This design was run with a modified .lib file in place of the original IHP SG13G2 PDK's. Gate delays, capacitances and power were changed (see the excerpt below), so these are not the results of the original IHP SG13G2. The PDK's .lef, .gds and wire RC files are unchanged.

`src/rtl/psram_fetch_pkg.sv`:
```
// Shared types and constants for the PSRAM line fetcher.
// Latency: n/a (declarations only).
// Backpressure: n/a.
package psram_fetch_pkg;

    typedef enum logic [1:0] {
        IDLE,
        SET_ADDR,
        STREAM
    } fetch_state_t;

    localparam int   PSRAM_ADDR_W   = 24;
    localparam logic PSRAM_CMD_READ = 1'b0;

endpackage

```
`src/rtl/psram_byte_fifo.sv`:
```
// Synchronous show-ahead FIFO; head entry is presented on o_data while not empty.
// Latency: a pushed word is visible on o_data the cycle after the push.
// Backpressure: push while full is dropped unless a pop happens in the same cycle.
// Ports:
//   i_clk, i_rst      clock, asynchronous active-high reset
//   i_flush           synchronous clear; overrides push and pop
//   i_push, i_data    write strobe and data
//   i_pop             read strobe (ignored while empty)
//   o_data            head entry (0 while empty)
//   o_count           occupancy, 0..DEPTH
//   o_full, o_empty   occupancy flags
module psram_byte_fifo #(
    parameter int DEPTH = 16,
    parameter int WIDTH = 8
) (
    input  logic                       i_clk,
    input  logic                       i_rst,
    input  logic                       i_flush,
    input  logic                       i_push,
    input  logic [WIDTH-1:0]           i_data,
    input  logic                       i_pop,
    output logic [WIDTH-1:0]           o_data,
    output logic [$clog2(DEPTH+1)-1:0] o_count,
    output logic                       o_full,
    output logic                       o_empty
);

    localparam int PTR_W = $clog2(DEPTH);
    localparam int CNT_W = $clog2(DEPTH + 1);

    logic [WIDTH-1:0] r_mem [DEPTH];
    logic [PTR_W-1:0] r_wr_ptr;
    logic [PTR_W-1:0] r_rd_ptr;
    logic [CNT_W-1:0] r_count;

    logic w_do_pop;
    logic w_do_push;

    assign o_empty   = (r_count == '0);
    assign o_full    = (r_count == CNT_W'(DEPTH));
    assign o_count   = r_count;
    assign o_data    = o_empty ? '0 : r_mem[r_rd_ptr];

    assign w_do_pop  = i_pop && !o_empty;
    // A simultaneous pop frees the slot, so push-when-full is fine then.
    assign w_do_push = i_push && (!o_full || w_do_pop);

    always_ff @(posedge i_clk) begin
        if (w_do_push && !i_flush) begin
            r_mem[r_wr_ptr] <= i_data;
        end
    end

    // DEPTH is a power of two, so the pointers wrap naturally.
    always_ff @(posedge i_clk or posedge i_rst) begin
        if (i_rst) begin
            r_wr_ptr <= '0;
            r_rd_ptr <= '0;
            r_count  <= '0;
        end else if (i_flush) begin
            r_wr_ptr <= '0;
            r_rd_ptr <= '0;
            r_count  <= '0;
        end else begin
            if (w_do_push) begin
                r_wr_ptr <= r_wr_ptr + PTR_W'(1);
            end
            if (w_do_pop) begin
                r_rd_ptr <= r_rd_ptr + PTR_W'(1);
            end
            case ({w_do_push, w_do_pop})
                2'b10:   r_count <= r_count + CNT_W'(1);
                2'b01:   r_count <= r_count - CNT_W'(1);
                default: r_count <= r_count;
            endcase
        end
    end

endmodule

```
`src/rtl/psram_line_fetcher.sv`:
```
// Fetches one framebuffer scanline from PSRAM per line_request into a byte FIFO for the pixel path.
// Latency: request->set_address 1 cycle, set_address->first byte request 1 cycle, byte->pixel_data 1 cycle.
// Backpressure: byte requests stall while the FIFO has no free slot (one request outstanding max).
// Ports:
//   sysclk, reset                 clock, asynchronous active-high reset
//   line_request, line_number     start a fetch of line_number (accepted only when idle)
//   line_abort                    stop fetch, flush FIFO, forget the outstanding byte
//   busy                          fetch in progress
//   psram_rw, psram_set_address,
//   psram_address,
//   psram_next_byte_needed        PSRAM controller command side
//   psram_byte, psram_byte_valid  returned data
//   pixel_data/valid/ready        show-ahead output stream
//   overflow                      sticky: byte dropped because FIFO was full
//   underrun                      consumer ready, FIFO empty, fetch still running
//   underrun_count                saturating underrun counter, present only when
//                                 PSRAM_FETCH_UNDERRUN_COUNT_EN is defined
module psram_line_fetcher
    import psram_fetch_pkg::*;
#(
    parameter int                      BYTES_PER_LINE = 320,
    parameter int                      FIFO_DEPTH     = 16,
    parameter logic [PSRAM_ADDR_W-1:0] BASE_ADDRESS   = 24'h0,
    parameter int                      LINE_BITS      = 10
) (
    input  logic                    sysclk,
    input  logic                    reset,
    input  logic                    line_request,
    input  logic [LINE_BITS-1:0]    line_number,
    input  logic                    line_abort,
    output logic                    busy,
    output logic                    psram_rw,
    output logic                    psram_set_address,
    output logic [PSRAM_ADDR_W-1:0] psram_address,
    output logic                    psram_next_byte_needed,
    input  logic [7:0]              psram_byte,
    input  logic                    psram_byte_valid,
    output logic [7:0]              pixel_data,
    output logic                    pixel_valid,
    input  logic                    pixel_ready,
    output logic                    overflow,
    output logic                    underrun
`ifdef PSRAM_FETCH_UNDERRUN_COUNT_EN
    ,
    output logic [15:0]             underrun_count
`endif
);

    localparam int CNT_W  = $clog2(BYTES_PER_LINE + 1);
    localparam int FCNT_W = $clog2(FIFO_DEPTH + 1);

    fetch_state_t              r_state;
    fetch_state_t              w_state_nxt;
    logic [PSRAM_ADDR_W-1:0]   r_addr;
    logic [CNT_W-1:0]          r_remaining;
    logic [CNT_W-1:0]          r_req_left;
    logic                      r_outstanding;
    logic                      r_overflow;

    logic [PSRAM_ADDR_W-1:0]   w_line_addr;
    logic                      w_accept;
    logic                      w_issue;
    logic                      w_push;
    logic                      w_pop;
    logic                      w_fifo_empty;
    logic                      w_fifo_full;
    logic [FCNT_W-1:0]         w_fifo_count;

    // Address arithmetic is done in 24 bits so it wraps at the top of PSRAM.
    assign w_line_addr = BASE_ADDRESS
                       + PSRAM_ADDR_W'(line_number) * PSRAM_ADDR_W'(BYTES_PER_LINE);

    assign w_accept = (r_state == IDLE) && line_request && !line_abort;

    // Credit rule: only request when the returning byte is guaranteed a slot.
    assign w_issue = (r_state == STREAM) && !r_outstanding
                  && (r_req_left != '0) && (w_fifo_count < FCNT_W'(FIFO_DEPTH));

    // Bytes are accepted only against our own outstanding request; a late byte
    // after an abort finds r_outstanding cleared and is discarded.
    assign w_push = psram_byte_valid && r_outstanding && (r_state == STREAM) && !line_abort;
    assign w_pop  = pixel_valid && pixel_ready;

    always_ff @(posedge sysclk or posedge reset) begin
        if (reset) begin
            r_state <= IDLE;
        end else begin
            r_state <= w_state_nxt;
        end
    end

    always_comb begin
        w_state_nxt       = r_state;
        busy              = 1'b0;
        psram_set_address = 1'b0;
        case (r_state)
            IDLE: begin
                if (line_request) begin
                    w_state_nxt = SET_ADDR;
                end
            end
            SET_ADDR: begin
                busy              = 1'b1;
                psram_set_address = 1'b1;
                w_state_nxt       = STREAM;
            end
            STREAM: begin
                busy = 1'b1;
                if (r_remaining == '0) begin
                    w_state_nxt = IDLE;
                end
            end
            default: w_state_nxt = IDLE;
        endcase
        if (line_abort) begin
            w_state_nxt = IDLE;
        end
    end

    always_ff @(posedge sysclk or posedge reset) begin
        if (reset) begin
            r_addr        <= '0;
            r_remaining   <= '0;
            r_req_left    <= '0;
            r_outstanding <= 1'b0;
            r_overflow    <= 1'b0;
        end else begin
            if (w_accept) begin
                r_addr      <= w_line_addr;
                r_remaining <= CNT_W'(BYTES_PER_LINE);
                r_req_left  <= CNT_W'(BYTES_PER_LINE);
            end
            if (w_issue) begin
                r_req_left <= r_req_left - CNT_W'(1);
            end
            if (w_push) begin
                r_remaining <= r_remaining - CNT_W'(1);
            end
            if (line_abort) begin
                r_outstanding <= 1'b0;
            end else if (w_issue) begin
                r_outstanding <= 1'b1;
            end else if (w_push) begin
                r_outstanding <= 1'b0;
            end
            if (w_push && w_fifo_full && !w_pop) begin
                r_overflow <= 1'b1;
            end
        end
    end

    psram_byte_fifo #(
        .DEPTH (FIFO_DEPTH),
        .WIDTH (8)
    ) u_fifo (
        .i_clk   (sysclk),
        .i_rst   (reset),
        .i_flush (line_abort),
        .i_push  (w_push),
        .i_data  (psram_byte),
        .i_pop   (w_pop),
        .o_data  (pixel_data),
        .o_count (w_fifo_count),
        .o_full  (w_fifo_full),
        .o_empty (w_fifo_empty)
    );

    assign pixel_valid            = !w_fifo_empty;
    assign psram_rw               = PSRAM_CMD_READ;
    assign psram_address          = r_addr;
    assign psram_next_byte_needed = w_issue;
    assign overflow               = r_overflow;
    assign underrun               = pixel_ready && !pixel_valid && busy;

`ifdef PSRAM_FETCH_UNDERRUN_COUNT_EN
    logic [15:0] r_underrun_count;

    always_ff @(posedge sysclk or posedge reset) begin
        if (reset) begin
            r_underrun_count <= '0;
        end else if (underrun && (r_underrun_count != 16'hFFFF)) begin
            r_underrun_count <= r_underrun_count + 16'd1;
        end
    end

    assign underrun_count = r_underrun_count;
`endif

endmodule
```
`config.mk`:
```
export PLATFORM = ihp-sg13g2
export DESIGN_NAME = psram_line_fetcher
export DESIGN_NICKNAME = d
export VERILOG_FILES = /design/src/rtl/psram_fetch_pkg.sv /design/src/rtl/psram_byte_fifo.sv /design/src/rtl/psram_line_fetcher.sv
export SDC_FILE = /design/constraint.sdc
export NUM_CORES = 1
export LEC_CHECK = 0
export ABC_CLOCK_PERIOD_IN_PS = 5750
export BUFFER_PORTS_ARGS = -buffer_cell sg13g2_buf_2
export CORE_MARGIN = 25
export CORE_UTILIZATION = 65
export CTS_CLUSTER_DIAMETER = 40
export DETAILED_ROUTE_END_ITERATION = 12
export LIB_FILES = /design/modified/sg13g2_stdcell_typ_1p20V_25C.lib
export PLACE_DENSITY_LB_ADDON = 0.12
export SYNTH_ARGS = -nofsm -noshare
export SYNTH_HDL_FRONTEND = slang
export SYNTH_HIERARCHICAL = 1
export SYNTH_SLANG_ARGS = --single-unit
```
`constraint.sdc`:
```
create_clock -name sysclk -period 5.75 [get_ports sysclk]
set_clock_uncertainty 0.15 [all_clocks]
set_input_delay 1.15 -clock sysclk [delete_from_list [all_inputs] [get_ports sysclk]]
set_output_delay 1.15 -clock sysclk [all_outputs]
set_load 0.005 [all_outputs]
```
`ihp-sg13g2_excerpts/config.mk`:
```
# From ihp-sg13g2/config.mk (excerpt)
# The design's config.mk overrides what is set with ?=.
export DONT_USE_CELLS += \
sg13g2_lgcp_1 \
sg13g2_sighold \
sg13g2_slgcp_1 \
sg13g2_dfrbp_2
export IO_PLACER_V ?= Metal2
export IO_PLACER_H ?= Metal3
export CORE_MARGIN ?= 17.5
export PLACE_DENSITY ?= 0.65
export MIN_ROUTING_LAYER    ?= Metal2
export MAX_ROUTING_LAYER    ?= Metal5
```
`ihp-sg13g2_excerpts/tech.lef`:
```
# From ihp-sg13g2/lef/sg13g2_tech.lef (excerpt)
LAYER Metal2
  TYPE ROUTING ;
  DIRECTION VERTICAL ;
  PITCH 0.48 ;
  WIDTH 0.20 ;
END Metal2
LAYER Metal3
  TYPE ROUTING ;
  DIRECTION HORIZONTAL ;
  PITCH 0.42 ;
  WIDTH 0.20 ;
END Metal3
LAYER Metal4
  TYPE ROUTING ;
  DIRECTION VERTICAL ;
  PITCH 0.48 ;
  WIDTH 0.20 ;
END Metal4
LAYER Metal5
  TYPE ROUTING ;
  DIRECTION HORIZONTAL ;
  PITCH 0.42 ;
  WIDTH 0.20 ;
END Metal5
# From ihp-sg13g2/lef/sg13g2_stdcell.lef (excerpt)
SITE CoreSite
  CLASS CORE ;
  SIZE 0.48 BY 3.78 ;
END CoreSite
```
`ihp-sg13g2_excerpts/setRC.tcl`:
```
# From ihp-sg13g2/setRC.tcl (excerpt)
# Resistance in kohm and capacitance in pF, per um of wire. Final timing uses extracted values instead.
set_layer_rc -layer Metal2 -resistance 2.53519E-03 -capacitance 1.69121E-04
set_layer_rc -layer Metal3 -resistance 1.54329E-03 -capacitance 1.82832E-04
set_layer_rc -layer Metal4 -resistance 6.31424E-04 -capacitance 1.66454E-04
set_layer_rc -layer Metal5 -resistance 6.84051E-04 -capacitance 8.57431E-05
set_wire_rc -signal -resistance 2.07259E-03 -capacitance 1.73072E-04
set_wire_rc -clock -resistance 2.48603E-03 -capacitance 1.44812E-04
```
`ihp-sg13g2_excerpts/modified/cells.lib`:
```
/* modified .lib: these are not the original PDK's values */
/* Excerpt of the modified library that the flow read. It holds, for a selection of cell families,
   the type with the most total area after synthesis of run 1. Some cells of the worst setup path
   after layout of run 1 are included. Delay tables are given for some arcs of that path, cut to the
   rows and columns near its slews and loads. Of an arc's conditions, only those that set its delay
   on the path are kept. Further tables are examples, with their first few index points only. Other
   cells, attributes and tables are omitted. */
/* /design/modified/sg13g2_stdcell_typ_1p20V_25C.lib (modified) */
library (sg13g2_stdcell_typ_1p20V_25C) {
  delay_model : table_lookup;
  capacitive_load_unit (1,pf);
  leakage_power_unit : "1pW";
  time_unit : "1ns";
  voltage_unit : "1V";
  nom_voltage : 1.2;
  power_lut_template (POWER_7x7ds1) {
    variable_1 : input_transition_time;
    variable_2 : total_output_net_capacitance;
  }
  lu_table_template (TIMING_DELAY_7x7ds1) {
    variable_1 : input_net_transition;
    variable_2 : total_output_net_capacitance;
  }
  power_lut_template (passive_POWER_7x1ds1) {
    variable_1 : input_transition_time;
  }
  cell (sg13g2_a21oi_1) {
    area : 9.072;
    cell_leakage_power : 169.426;
    pin (Y) {
      direction : "output";
      function : "!((A1*A2)+B1)";
      max_capacitance : 0.3;
      timing () {
        related_pin : "A1";
        timing_sense : negative_unate;
        timing_type : combinational;
        cell_rise (TIMING_DELAY_7x7ds1) {
          index_1 ("0.0186, 0.0966, 0.174");
          index_2 ("0.001, 0.0234");
          values ( \
            "0.0567613, 0.216231", \
            "0.0879038, 0.255506", \
            "0.104951, 0.288527" \
          );
        }
      }
    }
    pin (A1) {
      direction : "input";
      capacitance : 0.00421949;
    }
    pin (A2) {
      direction : "input";
      capacitance : 0.00426929;
    }
    pin (B1) {
      direction : "input";
      capacitance : 0.00402961;
    }
  }
  cell (sg13g2_and2_1) {
    area : 9.072;
    cell_leakage_power : 172.013;
    pin (X) {
      direction : "output";
      function : "(A*B)";
      max_capacitance : 0.3;
      timing () {
        related_pin : "B";
        timing_sense : positive_unate;
        timing_type : combinational;
        cell_fall (TIMING_DELAY_7x7ds1) {
          index_1 ("0.0186, 0.0966, 0.174");
          index_2 ("0.001, 0.0234, 0.039");
          values ( \
            "0.0577581, 0.110887, 0.143837", \
            "0.0915239, 0.145716, 0.178801", \
            "0.11361, 0.169069, 0.202267" \
          );
        }
      }
    }
    pin (A) {
      direction : "input";
      capacitance : 0.00284767;
    }
    pin (B) {
      direction : "input";
      capacitance : 0.00284045;
    }
  }
  cell (sg13g2_buf_1) {
    area : 7.2576;
    cell_leakage_power : 199.674;
    pin (X) {
      direction : "output";
      function : "A";
      max_capacitance : 0.3;
      timing () {
        related_pin : "A";
        timing_sense : positive_unate;
        timing_type : combinational;
        cell_rise (TIMING_DELAY_7x7ds1) {
          index_1 ("0.0966, 0.174, 0.3294, 0.6408, 1.263");
          index_2 ("0.039, 0.0648, 0.108");
          values ( \
            "0.237236, 0.325569, 0.47358", \
            "0.263642, 0.352123, 0.499936", \
            "0.302809, 0.39089, 0.53853", \
            "0.359304, 0.447274, 0.594364", \
            "0.44059, 0.527857, 0.675147" \
          );
        }
      }
    }
    pin (A) {
      direction : "input";
      capacitance : 0.00330455;
    }
  }
  cell (sg13g2_buf_2) {
    area : 9.072;
    pin (X) {
      direction : "output";
      function : "A";
      max_capacitance : 0.6;
      timing () {
        related_pin : "A";
        timing_sense : positive_unate;
        timing_type : combinational;
        cell_fall (TIMING_DELAY_7x7ds1) {
          index_1 ("0.0186, 0.0966");
          index_2 ("0.001, 0.0468, 0.078");
          values ( \
            "0.0750887, 0.150759, 0.193978", \
            "0.119714, 0.196983, 0.240308" \
          );
        }
      }
    }
    pin (A) {
      direction : "input";
      capacitance : 0.00382412;
    }
  }
  cell (sg13g2_dfrbpq_1) {
    area : 48.9888;
    cell_leakage_power : 556.462;
    pin (Q) {
      direction : "output";
      function : "IQ";
      max_capacitance : 0.3;
      timing () {
        related_pin : "CLK";
        timing_sense : non_unate;
        timing_type : rising_edge;
        cell_rise (TIMING_DELAY_7x7ds1) {
          index_1 ("0.0186, 0.0966, 0.174");
          index_2 ("0.0234, 0.039, 0.0648");
          values ( \
            "0.338981, 0.405254, 0.515215", \
            "0.397344, 0.463795, 0.573208", \
            "0.436433, 0.502867, 0.612263" \
          );
        }
      }
    }
    pin (CLK) {
      direction : "input";
      capacitance : 0.00274198;
      internal_power () {
        rise_power (passive_POWER_7x1ds1) {
          index_1 ("0.0186, 0.0966");
          values ( \
            "0.00972118, 0.00938124" \
          );
        }
      }
    }
    pin (D) {
      direction : "input";
      capacitance : 0.00140542;
    }
    pin (RESET_B) {
      direction : "input";
      capacitance : 0.00503579;
    }
    ff (IQ,IQN) {
      clear : "RESET_B'";
      clocked_on : "CLK";
      next_state : "D";
    }
  }
  cell (sg13g2_inv_1) {
    area : 5.4432;
    cell_leakage_power : 74.9738;
    pin (Y) {
      direction : "output";
      function : "!(A)";
      max_capacitance : 0.3;
      timing () {
        related_pin : "A";
        timing_sense : negative_unate;
        timing_type : combinational;
        cell_rise (TIMING_DELAY_7x7ds1) {
          index_1 ("0.0186, 0.0966, 0.174");
          index_2 ("0.001, 0.0234");
          values ( \
            "0.0281736, 0.116309", \
            "0.0545718, 0.174509", \
            "0.0677592, 0.220611" \
          );
        }
      }
    }
    pin (A) {
      direction : "input";
      capacitance : 0.00335492;
    }
  }
  cell (sg13g2_mux2_1) {
    area : 18.144;
    cell_leakage_power : 443.41;
    pin (X) {
      direction : "output";
      function : "(!S*A0)+(S*A1)";
      max_capacitance : 0.3;
      internal_power () {
        related_pin : "S";
        rise_power (POWER_7x7ds1) {
          index_1 ("0.0186, 0.0966, 0.174");
          index_2 ("0.001, 0.0234, 0.039");
          values ( \
            "0.0136152, 0.0141861, 0.0142273", \
            "0.0134781, 0.0140201, 0.0141077", \
            "0.0134313, 0.0138671, 0.0139595" \
          );
        }
      }
    }
    pin (A0) {
      direction : "input";
      capacitance : 0.00291958;
    }
    pin (A1) {
      direction : "input";
      capacitance : 0.00302884;
    }
    pin (S) {
      direction : "input";
      capacitance : 0.00530283;
    }
  }
  cell (sg13g2_mux4_1) {
    area : 38.1024;
    pin (X) {
      direction : "output";
      function : "(A0*(!S0*!S1))+(A1*(S0*!S1))+(A2*(!S0*S1))+(A3*(S0*S1))";
      max_capacitance : 0.3;
      timing () {
        related_pin : "A0";
        timing_sense : positive_unate;
        timing_type : combinational;
        cell_fall (TIMING_DELAY_7x7ds1) {
          index_1 ("0.0186, 0.0966, 0.174, 0.3294");
          index_2 ("0.001, 0.0234");
          values ( \
            "0.184123, 0.275075", \
            "0.220798, 0.312194", \
            "0.24938, 0.341453", \
            "0.295782, 0.390673" \
          );
        }
      }
      timing () {
        related_pin : "S0";
        timing_sense : negative_unate;
        timing_type : combinational;
        when : "(A2 * !A3 * S1)";
        cell_fall (TIMING_DELAY_7x7ds1) {
          index_1 ("0.3294, 0.6408");
          index_2 ("0.001, 0.0234, 0.039");
          values ( \
            "0.341375, 0.433978, 0.479672", \
            "0.405224, 0.498135, 0.543677" \
          );
        }
      }
    }
    pin (A0) {
      direction : "input";
      capacitance : 0.00292152;
    }
    pin (A1) {
      direction : "input";
      capacitance : 0.00289773;
    }
    pin (A2) {
      direction : "input";
      capacitance : 0.0029201;
    }
    pin (A3) {
      direction : "input";
      capacitance : 0.00298495;
    }
    pin (S0) {
      direction : "input";
      capacitance : 0.00866122;
    }
    pin (S1) {
      direction : "input";
      capacitance : 0.00526895;
    }
  }
  cell (sg13g2_nand2_1) {
    area : 7.2576;
    cell_leakage_power : 108.057;
    pin (Y) {
      direction : "output";
      function : "!(A*B)";
      max_capacitance : 0.3;
      timing () {
        related_pin : "A";
        timing_sense : negative_unate;
        timing_type : combinational;
        cell_rise (TIMING_DELAY_7x7ds1) {
          index_1 ("0.0186, 0.0966");
          index_2 ("0.001, 0.0234");
          values ( \
            "0.0231724, 0.0885975", \
            "0.0445797, 0.132103" \
          );
        }
      }
    }
    pin (A) {
      direction : "input";
      capacitance : 0.00279935;
    }
    pin (B) {
      direction : "input";
      capacitance : 0.00288878;
    }
  }
  cell (sg13g2_nor2_1) {
    area : 7.2576;
    cell_leakage_power : 120.239;
    pin (Y) {
      direction : "output";
      function : "!(A+B)";
      max_capacitance : 0.3;
      timing () {
        related_pin : "A";
        timing_sense : negative_unate;
        timing_type : combinational;
        cell_rise (TIMING_DELAY_7x7ds1) {
          index_1 ("0.0186, 0.0966");
          index_2 ("0.001, 0.0234, 0.039");
          values ( \
            "0.0549517, 0.226521, 0.344132", \
            "0.0859499, 0.267292, 0.385299" \
          );
        }
      }
    }
    pin (A) {
      direction : "input";
      capacitance : 0.00325353;
    }
    pin (B) {
      direction : "input";
      capacitance : 0.00312339;
    }
  }
  cell (sg13g2_o21ai_1) {
    area : 9.072;
    cell_leakage_power : 187.427;
    pin (Y) {
      direction : "output";
      function : "!((A1+A2)*B1)";
      max_capacitance : 0.3;
      timing () {
        related_pin : "A1";
        timing_sense : negative_unate;
        timing_type : combinational;
        cell_rise (TIMING_DELAY_7x7ds1) {
          index_1 ("0.0186, 0.0966");
          index_2 ("0.001, 0.0234");
          values ( \
            "0.113631, 0.380166", \
            "0.162092, 0.435254" \
          );
        }
      }
      internal_power () {
        related_pin : "B1";
        rise_power (POWER_7x7ds1) {
          index_1 ("0.0186, 0.0966");
          index_2 ("0.001, 0.0234, 0.039");
          values ( \
            "0.00162257, 0.00211461, 0.00210731", \
            "0.00147563, 0.00188848, 0.00192582" \
          );
        }
      }
    }
    pin (A1) {
      direction : "input";
      capacitance : 0.00458531;
    }
    pin (A2) {
      direction : "input";
      capacitance : 0.00454322;
    }
    pin (B1) {
      direction : "input";
      capacitance : 0.0043651;
    }
  }
  cell (sg13g2_or4_1) {
    area : 14.5152;
    cell_leakage_power : 222.155;
    pin (X) {
      direction : "output";
      function : "(A+B+C+D)";
      max_capacitance : 0.3;
      timing () {
        related_pin : "A";
        timing_sense : positive_unate;
        timing_type : combinational;
        cell_rise (TIMING_DELAY_7x7ds1) {
          index_1 ("0.0186, 0.0966, 0.174");
          index_2 ("0.001, 0.0234, 0.039");
          values ( \
            "0.122265, 0.248316, 0.328291", \
            "0.20024, 0.326014, 0.406016", \
            "0.254122, 0.382131, 0.461841" \
          );
        }
      }
    }
    pin (A) {
      direction : "input";
      capacitance : 0.00282076;
    }
    pin (B) {
      direction : "input";
      capacitance : 0.00272189;
    }
    pin (C) {
      direction : "input";
      capacitance : 0.00268619;
    }
    pin (D) {
      direction : "input";
      capacitance : 0.0025967;
    }
  }
  cell (sg13g2_tiehi) {
    area : 7.2576;
    cell_leakage_power : 97.551;
    pin (L_HI) {
      direction : "output";
      function : "1";
    }
  }
  cell (sg13g2_xnor2_1) {
    area : 14.5152;
    cell_leakage_power : 262.935;
    pin (Y) {
      direction : "output";
      function : "!(A^B)";
      max_capacitance : 0.3;
      timing () {
        related_pin : "A";
        timing_sense : non_unate;
        timing_type : combinational;
        cell_rise (TIMING_DELAY_7x7ds1) {
          index_1 ("0.0186, 0.0966");
          index_2 ("0.001, 0.0234, 0.039");
          values ( \
            "0.0549401, 0.188279, 0.27911", \
            "0.0827572, 0.220769, 0.311968" \
          );
        }
      }
    }
    pin (A) {
      direction : "input";
      capacitance : 0.00657749;
    }
    pin (B) {
      direction : "input";
      capacitance : 0.00595332;
    }
  }
}
```
(results with the modified .lib)
Cells and area after synthesis of run 1, for the excerpt's cell types
instances and area
  library cell                   number  area of all instances (um^2)
  dfrbpq_1                       176     8622.0
  mux2_1                         129     2340.6
  mux4_1                         40      1524.1
  o21ai_1                        39      353.8
  nand2_1                        40      290.3
  nor2_1                         38      275.8
  buf_1                          36      261.3
  xnor2_1                        13      188.7
  and2_1                         17      154.2
  buf_2                          16      145.2
  a21oi_1                        15      136.1
  inv_1                          23      125.2
  or4_1                          4       58.1
  tiehi                          1       7.3
  types not in the excerpt (26)  133     1607.4
  all cells                      720     16089.9

Slew, load and delay along the final worst setup path of run 1
With extracted wires. A load is pins plus wire; the timer also models wire resistance, so a delay can differ from the table's value at that load.

start of the path
  path type = flip-flop to output port
  launch clock arrival = 0.5536 ns

arcs
  library cell  timing arc  edge in and out  wire delay to the input (ns)  input transition (ns)  fanout  load capacitance (pF)  arc delay (ns)
  dfrbpq_1      CLK->Q      rise->rise       0.0000                        0.0356                 4       0.0418                 0.4295
  buf_1         A->X        rise->rise       0.0004                        0.2665                 8       0.0851                 0.4423
  buf_1         A->X        rise->rise       0.0038                        0.4300                 8       0.1033                 0.5389
  mux4_1        S0->X       rise->fall       0.0033                        0.5199                 1       0.0164                 0.4442
  mux4_1        A0->X       fall->fall       0.0004                        0.1039                 1       0.0051                 0.2404
  and2_1        B->X        fall->fall       0.0000                        0.0586                 1       0.0042                 0.0827
  buf_2         A->X        fall->fall       0.0000                        0.0258                 1       0.0091                 0.0925

at the end point
  arrival = 2.8321 ns
  required time = 4.4500 ns
  path slack = 1.6179 ns

(results with the modified .lib)
==> flow_summary.toml, run 1 <==
[power_and_ir_drop]
switching_share_pct = 18.4
power.internal_uw = 2620
leakage_uw = 0.758
share_comb_of_total_power_pct = 5.2
pwr-share-seq_pct = 47.7
power_density_nw_per_um2 = 170
switching_power_uw = 589
vdd.ir_drop.worst_mv = 2.03
clkPwrFrac_pct = 47.0

[timing]
drv_fanout = 1
fmax_mhz = 242
setup_viol = 0
fin_setup_tns_ps = 0
drv_slew = 0
tightest_slew_ps = 561
hold_violations = 0
hold-worst-slack_ps = 299
rsz0062_at_grt = "no"
max_slew_margin_pct = 77.6
fin_crit_sh_pct = 71.9
finalCriticalPeriod_ps = 4130

[synthesis]
yosysTopAreaCell = "dfrbpq_1"
synth_area_leaders = "dfrbpq_1 54%, mux2_1 15%, mux4_1 9.5%, o21ai_1 2.2%, nand2_1 1.8%"
yosys-top-cells-count = "176 x dfrbpq_1, 129 x mux2_1, 40 x mux4_1, 40 x nand2_1, 39 x o21ai_1"
yosysUniqueCellTypes = 40
yosys_warnings = 4
syn-instance-count = 720
synth.most_common_cell = "dfrbpq_1"
synth_top_area_share_pct = 53.6
synthFlopType = "dfrbpq_1"
postSynthRegisterBits = 176
netlist_area_sq_um = 16100
seq_area_frac_synth_pct = 53.6
syn_avg_cell_area_sq_um = 22.3

[cts]
cts_setup_buffers = 0
clkTransAtPathRegs_ps = 40
cts_tree = "built"
cts_buffers = 49
root_buffer = "buf_8"
cts.sinks = 176
cts_buffer_depth = 3
ctsHtreeMaxLevel = 5
cts_hold_buf = 0
ctsResizeCount = 0
clock_latency_ps = 560

[status]
violations = "max-fanout violations"
status = "complete, but fails checks"

[global_route]
antenna_found_initial = 0
grt_max_degree = 17
grt_use_total_pct = 9.25
grt_pass1_vias = 6353
overflow = 0
grt_pass1_wl_um = 44800

[placed_design]
dp_hpwl_um = 20600
globalplace.congestion = 0.508
port-buffer-count = 50

[setup_path]
crit_path_end_kind = "primary output"
crit_arrival_ps = 2830
cp_max_fo = 8
required_ps = 4450
crit_path_cell_trace = "buf_1, buf_1, mux4_1, mux4_1, and2_1, buf_2"
worst-setup-path-type = "reg -> out"
max_stage_delay_ps = 540
slowest_stage = "buf_1"
critPathLaunchType = "flop"

[layout]
drive_gt1_share_pct = 12.3
area_delta_synth_final_pct = 17.5
num_antenna_cells = 0
final_net_count = 973

[route]
ant_nets = 0
drc = 0
num_vias = 6048
wirelength_um = 29200
wl_per_cell_um = 30.3
drt_iter0_drc = 336
drtPass1Iterations = 5
viasPerCell = 6.28

[die]
die-height_um = 207
io_pins = 63
placementRows = 41
nWellTaps = 0
core-area_sq_um = 24300
initial_core_util_pct = 66.3
die_area_sq_um = 43000
fp.dieW_um = 207

[run]
drv_cap = 0

[min_path]
hold_path_class = "reg -> reg"
-- layer usage --
metal / vias to the layer above / GRT usage, % / wire length [um]
Metal5: - / 0 / 28
Metal4: 6 / 0.612 / 1230
Metal3: 158 / 13.6 / 11800
Metal2: 2820 / 24.0 / 16200
Metal1: 3064 / - / -
-- kinds of logic after synthesis --
family	share of synthesized area, %
buffers and inverters	4.91
multiplexers	24.9
XOR/XNOR	1.62
other	0.0902
AO/OA/AOI/OAI	4.16
AND/OR/NAND/NOR	10.7
flip-flops	53.6
-- state kept, by name, indices dropped and copies added, names as in the netlist --
register and count:
u_fifo/r_mem 128, psram_address 13, r_remaining 9, r_req_left 9, u_fifo/o_count 5, u_fifo/r_rd_ptr 4
u_fifo/r_wr_ptr 4, r_state 2, overflow 1, r_outstanding 1
-- per-stage QoR --
step,instance area (sq um),cells,total power (uW),worst slack (ps),util [%]
final,18900,963,3210,1620,78.0
after global routing,18900,963,3290,1460,78.0
after CTS,18900,963,3210,1590,78.0
after detailed placement,17300,898,1710,2270,71.3
after global placement,17300,898,1700,2300,71.3
after floorplan,17100,858,1650,2800,-
-- final cells by class --
cell class	instances	area [sq um]
Sequential cell	176	8620
Multi-Input combinational cell	454	6660
Fill cell	891	5350
Clock buffer	65	1620
Tie cell	140	1020
Timing Repair Buffer	104	846
Inverter	24	136
-- power groups by stage --
stage                     registers [uW]  logic (uW)  clock network (uW)
after floorplan                     1540         108                   0
after global placement              1540         155                   0
after detailed placement            1550         163                   0
after CTS                           1530         164                1520
after global routing                1530         186                1570
final                               1530         167                1510
-- cell usage in the layout, fill, tap and decap left out, types with 3 or more instances in the layout --
master / count
buf_2: 50
nor3_1: 17
nand3_1: 16
a21oi_1: 15
nand4_1: 7
a21o_1: 5
buf_8: 33
nor2b_1: 10
xnor2_1: 13
mux4_1: 40
buf_16: 16
xor2_1: 5
nor3_2: 3
tielo: 12
tiehi: 128
buf_1: 70
or2_1: 6
dfrbpq_1: 176
mux2_2: 7
nor2_1: 38
and3_1: 4
inv_1: 23
nand2b_1: 12
mux2_1: 129
nor4_1: 5
a22oi_1: 4
nand2_2: 4
and2_1: 17
a221oi_1: 4
o21ai_1: 39
nand2_1: 40
or4_1: 4
-- final timing paths --
path / cells past startpoint / from / slack [ps] / endpoint
max: 6 / u_fifo/r_rd_ptr[3]$_DFFE_PP0P_ / 1620 / pixel_data[6]
min: 2 / psram_address[10]$_DFFE_PP0P_ / 300 / psram_address[10]$_DFFE_PP0P_
max reg2reg: 10 / u_fifo/o_count[1]$_DFFE_PP0P_ / 2850 / u_fifo/r_mem[7][4]$_DFFE_PP_
min reg2reg: 2 / psram_address[10]$_DFFE_PP0P_ / 300 / psram_address[10]$_DFFE_PP0P_
max in group asynchronous: 5 / reset / 3620 / psram_address[13]$_DFFE_PP0P_
min in group asynchronous: 2 / reset / 880 / r_req_left[2]$_DFFE_PP0P_
-- critical path, delay by kind of cell, from the launching register on --
family | cells | cell delay [ps]
buf+inv | 3 | 1070
simple gates | 1 | 80
flops | 1 | 430
mux | 2 | 680
(Power assumes the default switching activity.)
==> run 2, diff against run 1 <==
--- a/config.mk
+++ b/config.mk
@@ -5,10 +5,10 @@
 export SDC_FILE = /design/constraint.sdc
 export NUM_CORES = 1
 export LEC_CHECK = 0
-export ABC_CLOCK_PERIOD_IN_PS = 5750
+export ABC_CLOCK_PERIOD_IN_PS = 3350
 export BUFFER_PORTS_ARGS = -buffer_cell sg13g2_buf_2
 export CORE_MARGIN = 25
-export CORE_UTILIZATION = 65
+export CORE_UTILIZATION = 54
 export CTS_CLUSTER_DIAMETER = 40
 export DETAILED_ROUTE_END_ITERATION = 12
 export LIB_FILES = /design/modified/sg13g2_stdcell_typ_1p20V_25C.lib
==> constraint.sdc (replaced) <==
create_clock -name sysclk -period 3.35 [get_ports sysclk]
set_clock_uncertainty 0.15 [all_clocks]
set_input_delay 0.67 -clock sysclk [delete_from_list [all_inputs] [get_ports sysclk]]
set_output_delay 0.67 -clock sysclk [all_outputs]
set_load 0.005 [all_outputs]
(results with the modified .lib)
==> run 2 against run 1 <==
Effect of this change: the run still ends with max-fanout violations unresolved; cell count rose by 1.8%; setup slack worse by 1400 ps; power up 72%; combinational power is 72% higher; critical path depth is 1 lower; wire length decreased by 0.48%; clock-buffer cell count unchanged; core utilization shrank 13 points; first-iteration DRC count fell by 7.7%; die area up 15%; largest cell class unchanged.
==> flow_summary.toml, run 2 (same netlist as run 1, synthesis figures left out) <==
[timing]
hold_violations = 0
fin_crit_sh_pct = 94.2
hold-worst-slack_ps = 215
setup_viol = 0
drv_fanout = 1
tightest_slew_ps = 567
rsz0062_at_grt = "no"
drv_slew = 0
fin_setup_tns_ps = 0
finalCriticalPeriod_ps = 3160
max_slew_margin_pct = 77.4
fmax_mhz = 317

[run]
drv_cap = 0

[setup_path]
crit_path_end_kind = "primary output"
required_ps = 2530
crit_arrival_ps = 2340
worst-setup-path-type = "reg -> out"
max_stage_delay_ps = 590
reg2reg_depth = 10
reg2reg_to = "u_fifo/r_mem[12][6]$_DFFE_PP_"
r2r_setup_slack_ps = 630
regToRegStartpoint = "u_fifo/o_count[1]$_DFFE_PP0P_"
critPathLaunchType = "flop"
slowest_stage = "dfrbpq_1"
crit_start = "u_fifo/r_rd_ptr[2]$_DFFE_PP0P_"
cp_max_fo = 8
crit_path_cell_trace = "buf_2, mux4_1, mux4_1, and2_1, buf_2"

[route]
wl_per_cell_um = 29.6
wirelength_um = 29000
drc = 0
drtPass1Iterations = 5
ant_nets = 0
drt_iter0_drc = 310
viasPerCell = 6.10
num_vias = 5978

[min_path]
min_to = "r_state[1]$_DFFE_PP0P_"
hold_path_class = "in -> reg"
whs_path_depth = 2
min-delay-start = "line_abort"

[die]
io_pins = 63
core-area_sq_um = 29200
die_area_sq_um = 49600
fp.dieW_um = 223
die-height_um = 223
initial_core_util_pct = 55.0
placementRows = 45
nWellTaps = 0

[global_route]
grt_use_total_pct = 7.95
grt_max_degree = 17
overflow = 0
grt_pass1_vias = 6365
antenna_found_initial = 0
grt_pass1_wl_um = 44900

[layout]
layout_commonest_cell = "dfrbpq_1"
num_antenna_cells = 0
final_net_count = 990
top_register = "u_fifo/r_mem"
mostFrequentLayoutCells = "176 x dfrbpq_1, 129 x mux2_1, 128 x tiehi, 79 x buf_1, 56 x buf_2"
stdcell_count = 980
drive_gt1_share_pct = 13.0
fill_cells = 1356
largest_reg_flops = 128
fin_util_pct = 65.2
area_delta_synth_final_pct = 18.5

[status]
violations = "max-fanout violations"
status = "complete, but fails checks"

[placed_design]
dp.cells = 915
globalplace.congestion = 0.522
port-buffer-count = 50
dp_hpwl_um = 21700

[cts]
cts_buffer_depth = 3
cts_hold_buf = 0
cts_buffers = 49
cts.sinks = 176
ctsHtreeMaxLevel = 5
clkTransAtPathRegs_ps = 40
clock_latency_ps = 560
root_buffer = "buf_8"
cts_tree = "built"

[power_and_ir_drop]
vdd.ir_drop.worst_mv = 2.68
leakage_uw = 1.23
power_density_nw_per_um2 = 289
total_power_uw = 5510
==> run 2: cell count changes in the layout (fill, tap and decap cells not counted) <==
cell,delta
nor4_1,-1
buf_1,+9
buf_2,+6
nor4_2,+1
buf_4,+2
==> run 2: what timing repair did <==
| item | 4_1_cts | 5_1_grt |
|---|---|---|
| endpoints found under the setup margin | 0 | 7 |
| setup buffers | 0 | 0 |
| hold endpoints to repair | 0 | 0 |
| resized for setup | 0 | 1 |
==> run 2: worst max path at each step <==
stage	end	depth (start not counted)
floorplan	u_fifo/r_mem[1][0]$_DFFE_PP_	9
global placement	u_fifo/o_count[3]$_DFFE_PP0P_	10
detailed placement	u_fifo/r_mem[2][4]$_DFFE_PP_	8
CTS	pixel_data[4]	6
global route	pixel_data[1]	5
finish	pixel_data[1]	5
==> run 2: metrics by stage <==
step / area (sq um) / worst slack, ps
after detailed placement: 17400 / 537
after floorplan: 17100 / 877
after global placement: 17400 / 552
final: 19100 / 194
after global routing: 19100 / 60.7
after CTS: 19100 / 111
==> run 2: area by class of cell <==
cell class | instances | area [sq um] | share of cell area, %
multi-input combinational | 454 | 6680 | 35.0
sequential | 176 | 8620 | 45.2
inverter | 24 | 136 | 0.714
tie | 140 | 1020 | 5.33
timing repair buffer | 121 | 994 | 5.22
clock buffer | 65 | 1620 | 8.50
==> run 2: per-layer routing <==
| layer | GRT usage [%] | routed length [um] |
|---|---|---|
| Metal5 | 0 | 0 |
| Metal4 | 0.224 | 771 |
| Metal3 | 12.7 | 12800 |
| Metal2 | 19.7 | 15500 |
==> run 2: power breakdown <==
group	total [uW]	internal [uW]	switching, uW
clock	2590	1790	805
sequential	2630	2590	39.4
combinational	288	118	170
==> run 2: worst max-delay path: cells and delay by family (launching register included) <==
kind,cells,cell delay (ps)
muxes,2,610
and+or+nand+nor,1,90
DFF,1,590
buffers and inverters,2,480
